===== src/rtl/coord_display_ctrl.sv =====
// ---------------------------------------------------------------------------
// coord_display_ctrl
// Accepts binary X/Y/Z coordinate updates over valid/ready, converts each to
// 3-digit BCD with a serial double-dabble engine, stages the result in a
// per-channel shadow register and commits shadows to the displayed digits
// only on frame_start, so digits never change mid-frame.
//
// Ports:
//   clk          pixel clock
//   rst          asynchronous active-low reset
//   in_valid     update request
//   in_ready     controller can accept an update this cycle
//   in_ch        target channel (0=X, 1=Y, 2=Z, 3=invalid)
//   in_value     unsigned binary coordinate
//   frame_start  single-cycle pulse at start of vertical blank
//   x/y/z_bcd    displayed digits {hund, tens, ones}
//   commit       pulse: at least one channel was committed
//   err          pulse: an update with in_ch=3 was discarded
// ---------------------------------------------------------------------------
module coord_display_ctrl #(
    parameter int unsigned DATA_W = 8
) (
    input  logic              clk,
    input  logic              rst,
    input  logic              in_valid,
    output logic              in_ready,
    input  logic [1:0]        in_ch,
    input  logic [DATA_W-1:0] in_value,
    input  logic              frame_start,
    output logic [11:0]       x_bcd,
    output logic [11:0]       y_bcd,
    output logic [11:0]       z_bcd,
    output logic              commit,
    output logic              err
);

    localparam int unsigned BCD_W  = 12;
    localparam int unsigned NUM_CH = 3;
    localparam int unsigned SR_W   = BCD_W + DATA_W;
    localparam int unsigned CNT_W  = $clog2(DATA_W + 1);

    typedef enum logic [1:0] {
        S_IDLE  = 2'd0,
        S_SHIFT = 2'd1,
        S_STORE = 2'd2
    } state_t;

    state_t              r_state;
    logic                r_ready;
    logic                r_err;
    logic                r_commit;
    logic [1:0]          r_ch;
    logic [SR_W-1:0]     r_sr;
    logic [CNT_W-1:0]    r_count;
    logic [BCD_W-1:0]    r_shadow [NUM_CH];
    logic [BCD_W-1:0]    r_disp   [NUM_CH];
    logic [NUM_CH-1:0]   r_pending;

    logic [SR_W-1:0]     w_adj;
    logic [SR_W-1:0]     w_shift;
    logic [NUM_CH-1:0]   w_store_mask;
    logic                w_xfer;

    assign w_xfer = in_valid & r_ready;

    // Double-dabble add-3 correction on each BCD nibble, then shift left by one
    always_comb begin
        w_adj = r_sr;
        for (int i = 0; i < 3; i++) begin
            if (r_sr[DATA_W + 4*i +: 4] >= 4'd5)
                w_adj[DATA_W + 4*i +: 4] = r_sr[DATA_W + 4*i +: 4] + 4'd3;
        end
        w_shift = {w_adj[SR_W-2:0], 1'b0};
    end

    // Pending bit set by STORE; it overrides a coincident clear from frame_start
    always_comb begin
        w_store_mask = '0;
        if (r_state == S_STORE)
            w_store_mask = NUM_CH'(3'b001 << r_ch);
    end

    // Conversion FSM and shadow writes
    always_ff @(posedge clk or negedge rst) begin
        if (!rst) begin
            r_state   <= S_IDLE;
            r_ready   <= 1'b1;
            r_err     <= 1'b0;
            r_ch      <= 2'd0;
            r_sr      <= '0;
            r_count   <= '0;
            for (int i = 0; i < NUM_CH; i++) r_shadow[i] <= '0;
        end else begin
            r_err <= 1'b0;
            case (r_state)
                S_IDLE: begin
                    if (w_xfer) begin
                        if (in_ch == 2'd3) begin
                            r_err <= 1'b1;
                        end else begin
                            r_ch    <= in_ch;
                            r_sr    <= {BCD_W'(0), in_value};
                            r_count <= CNT_W'(DATA_W);
                            r_ready <= 1'b0;
                            r_state <= S_SHIFT;
                        end
                    end
                end
                S_SHIFT: begin
                    r_sr    <= w_shift;
                    r_count <= r_count - CNT_W'(1);
                    if (r_count == CNT_W'(1))
                        r_state <= S_STORE;
                end
                S_STORE: begin
                    // After DATA_W shifts the full BCD result sits in the top bits
                    case (r_ch)
                        2'd0:    r_shadow[0] <= r_sr[SR_W-1 -: BCD_W];
                        2'd1:    r_shadow[1] <= r_sr[SR_W-1 -: BCD_W];
                        default: r_shadow[2] <= r_sr[SR_W-1 -: BCD_W];
                    endcase
                    r_ready <= 1'b1;
                    r_state <= S_IDLE;
                end
                default: begin
                    r_ready <= 1'b1;
                    r_state <= S_IDLE;
                end
            endcase
        end
    end

    // Frame-synchronous commit of pending shadows to the displayed digits
    always_ff @(posedge clk or negedge rst) begin
        if (!rst) begin
            r_pending <= '0;
            r_commit  <= 1'b0;
            for (int i = 0; i < NUM_CH; i++) r_disp[i] <= '0;
        end else begin
            r_commit  <= frame_start & (|r_pending);
            r_pending <= (frame_start ? NUM_CH'(0) : r_pending) | w_store_mask;
            for (int i = 0; i < NUM_CH; i++) begin
                if (frame_start && r_pending[i])
                    r_disp[i] <= r_shadow[i];
            end
        end
    end

    assign in_ready = r_ready;
    assign err      = r_err;
    assign commit   = r_commit;
    assign x_bcd    = r_disp[0];
    assign y_bcd    = r_disp[1];
    assign z_bcd    = r_disp[2];

endmodule


===== config.mk =====
export PLATFORM = asap7
export DESIGN_NAME = coord_display_ctrl
export DESIGN_NICKNAME = d
export VERILOG_FILES = /design/src/rtl/coord_display_ctrl.sv
export SDC_FILE = /design/constraint.sdc
export NUM_CORES = 1
export LEC_CHECK = 0
export BUFFER_PORTS_ARGS = -buffer_cell BUFx2_ASAP7_75t_R
export CAP_MARGIN = 0
export CORE_AREA = 1 1 12.2 12.4
export CORNER = BC
export CTS_CLUSTER_DIAMETER = 5
export DETAILED_ROUTE_END_ITERATION = 8
export DIE_AREA = 0 0 13.2 13.4
export PLACE_DENSITY_LB_ADDON = 0.05
export SYNTH_ARGS = -nofsm -noshare
export SYNTH_HDL_FRONTEND = slang
export SYNTH_SLANG_ARGS = --single-unit
export TNS_END_PERCENT = 5

===== constraint.sdc =====
# times in ps, capacitances in fF
create_clock -name clk -period 211 [get_ports clk]
set_clock_uncertainty 15 [all_clocks]
set_input_delay 42.2 -clock clk [delete_from_list [all_inputs] [get_ports clk]]
set_output_delay 42.2 -clock clk [all_outputs]
set_load 0.5 [all_outputs]

==> results by group <==
Detailed routing
  • Drt pass-1 iters: 4
  • Remaining DRCs: 0
  • Final ANT Viol Nets: 0
  • Via count: approximately 4600
  • WL per Instance: roughly 1.8 um
  • Total wire length: approximately 1300 um
  • DR vias/cell: between 6 and 7
  • Initial drt markers: ~120

Die
  • I/O pin count: 53
  • Core Rows: about 40
  • Starting Density: 0.5825
  • Die width: 13.20 um
  • Die area: around 180 um2
  • Die height: 13.40 um
  • Core Area: ~120 um2

Clocking
  • Clock Root Buffer: BUFx4
  • Clk buf depth: 2
  • Clock transition at path regs: approximately 23 ps
  • CTS tree: done
  • Post-cts repair resize count: 0
  • Total CTS buffers: 9
  • Clk sinks: ~110
  • CTS H-tree depth: 3
  • Clock insertion delay at the later pin of the skew report: approximately 50 ps

Logic synthesis
  • Largest cells by area after synthesis: DFFASRHQNx1, AOI21x1, AND3x1
  • Synth top cells by count: DFFASRHQNx1, INVx1, AND3x1, AOI21x1, NAND2x1
  • Cell count after synthesis: roughly 460
  • Prevailing post-synth register cell: DFFASRHQNx1
  • Leading area contributor after synthesis: DFFASRHQNx1
  • Distinct cells, synth: 31
  • Area of the mapped netlist: between 70 and 80 um2
  • Async SR Flop Fraction: 1.000
  • #FFs+latches synth: around 110
  • Warnings, synthesis: 1
  • Seq/Total Area, Yosys: 0.5602
  • Syn_area_per_cell: between 0.15 and 0.2 um2
  • Post-synth top area share: 0.5602
  • Most common cell in the netlist: DFFASRHQNx1

Layout
  • ANT cells: 0
  • # nets final: ~640
  • Synthesis-to-layout area growth: 17.80%
  • Ratio of cells with drive above 1 in the final layout: 0.2508
  • Post-route cell area: about 85 um2

Setup path
  • R2r endpoint: r_sr[15]
  • Number of buffers and inverters on the critical path: 1
  • Slowest CP cell: DFFASRHQNx1
  • Crit path largest cell delay: 59 ps
  • FF-to-FF setup slack: just under 10 ps
  • Worst-path fanout max: 18
  • Critical Path Start Type: flip-flop
  • Setup CP Type: reg -> reg
  • CP top delay family: flip-flops
  • Required @ worst endpoint: 232 ps
  • CP Capture Type: flip-flop
  • Crit path DAT: ~220 ps
  • Reg-to-Reg Start: r_state[0]
  • CP Cell Sequence: INVx4, AO31x2, NAND2x2, AO221x1
  • Worst R2R Path Depth: 4

Placed design
  • PortBufs: 52
  • Post-DP HPWL: between 800 and 900 um
  • GP Congestion: approximately 0.54
  • Dpl ws: ~17 ps
  • Cell Area, Placed: slightly above 80 um2

Flow run
  • Max Cap Violations: 0

Global route
  • Vias in the first global route: between 4000 and 5000
  • GR Overflow Total: 0
  • First-pass GRT wire length: roughly 2100 um
  • Overall Global Routing Usage: 0.09164
  • Largest net degree at the start of global routing: 43

STA
  • Final Hold Violating Endpoints: 0
  • Count of final setup violators: 0
  • Max-slew violation count: 0
  • Shortest period the worst path allows: just over 200 ps
  • Actual slew at the worst max-slew pin: roughly 120 ps
  • Setup TNS: 0 ps
  • Unrepaired setup endpoints after global routing: no
  • Final WS setup: 9.667 ps
  • Final worst path period share: 0.9542
  • Worst relative slew slack: 0.6406
  • Peak Freq: 4967 MHz

Worst hold path
  • Hold-critical path depth: 3
  • Hold-critical path endpoint: r_sr[1]
  • Worst min-delay path class: in -> reg
  • Hold_sp: in_value[1]

Pwr
  • Total power divided by cell area: ~36000 nW/um2
  • Max IR drop VDD: around 19000 uV
  • Leak Pwr: 0.03595 uW

Status
  • Outcome: completed
==> registers in the layout, summed over array words and instances, names as in the netlist <==
signal,cells
x_bcd,12
r_count,4
r_state,2
in_ready,1
r_pending,3
y_bcd,12
r_ch,2
err,1
r_sr,20
commit,1
r_shadow,36
z_bcd,12
==> routing by layer <==
layer | vias to the layer above | global-route usage | wire length [um]
M3 | 285 | 0.1899 | 654
M4 | 41 | 0.02093 | 101
M2 | 2561 | 0.2069 | 458
M6 | 0 | 0 | 0
M5 | 0 | 0.03327 | 39
M1 | 1756 | - | -
M7 | - | 0 | 0
==> metrics by stage <==
step | power [uW] | utilization | hold WS [ps] | std cells
final | 3071 | 0.6862 | 2.689 | 716
after global routing | 3190 | 0.6862 | 0.2162 | 716
after CTS | 3084 | 0.6862 | 1.283 | 716
after detailed placement | 2679 | 0.6668 | 23.81 | 690
after global placement | 2654 | 0.6668 | 23.24 | 690
after floorplan | 2390 | - | 1.408 | 566
==> worst reg2reg max path, stage by stage, from the launching register on <==
cell and delay (ps):
DFFASRHQNx1 59, INVx4 21, AO31x2 35, NAND2x2 29, AO221x1 29
==> final cells by class <==
cell class                 count  area [um2]
sequential                   106       40.18
fill                         675       38.64
multi-input combinational    259       26.26
timing repair buffer          79       6.299
tie                          106       4.636
inverter                      68       3.076
tap                           82       2.391
clock buffer                  11       1.225
clock inverter                 5      0.4374
==> cell usage in the layout (no fill, tap or decap), types with 5 or more instances in the layout <==
master	instances
AO21x1	24
DFFASRHQNx1	106
INVx4	5
TIEHIx1	106
AOI21x1	46
BUFx6f	5
NAND2x1	39
BUFx4	9
OA21x2	37
AND3x1	48
OAI21x1	10
INVx1	65
AO32x1	6
AND2x2	14
BUFx2	63
AND4x1	7
BUFx3	12
==> worst max-delay path by stage <==
stage / from / slack (ps) / depth (start not counted) / endpoint
2_1_floorplan: r_state[0] / 31 / 5 / r_shadow[2]
3_3_place_gp: r_state[0] / 20 / 4 / r_sr[11]
3_5_place_dp: r_state[0] / 17 / 4 / r_sr[11]
4_1_cts: r_state[0] / 13 / 4 / r_sr[11]
5_1_grt: r_state[0] / 5 / 4 / r_sr[19]
6_report: r_state[0] / 10 / 4 / r_sr[15]
==> what timing repair did <==
action | in CTS | in global routing
hold buffers | 10 | 0
endpoints found under the setup margin | 0 | 0
setup buffers | 0 | 0
endpoints found under the hold margin | 24 | 0
==> power by group <==
group | internal [uW] | switching (uW) | total, uW
Combinational | 638 | 533 | 1170
Clock | 156 | 257 | 413
Sequential | 1170 | 313 | 1490
Total | 1970 | 1100 | 3070
==> kinds of logic after synthesis <==
family | Yosys count | share of synthesized area
other cells | 1 | 0.0006098
buf+inv | 95 | 0.07317
flops | 106 | 0.5602
xor+xnor | 2 | 0.004472
compound gates | 137 | 0.2114
simple gates | 120 | 0.1502
Power figures use the tool's default switching activity.
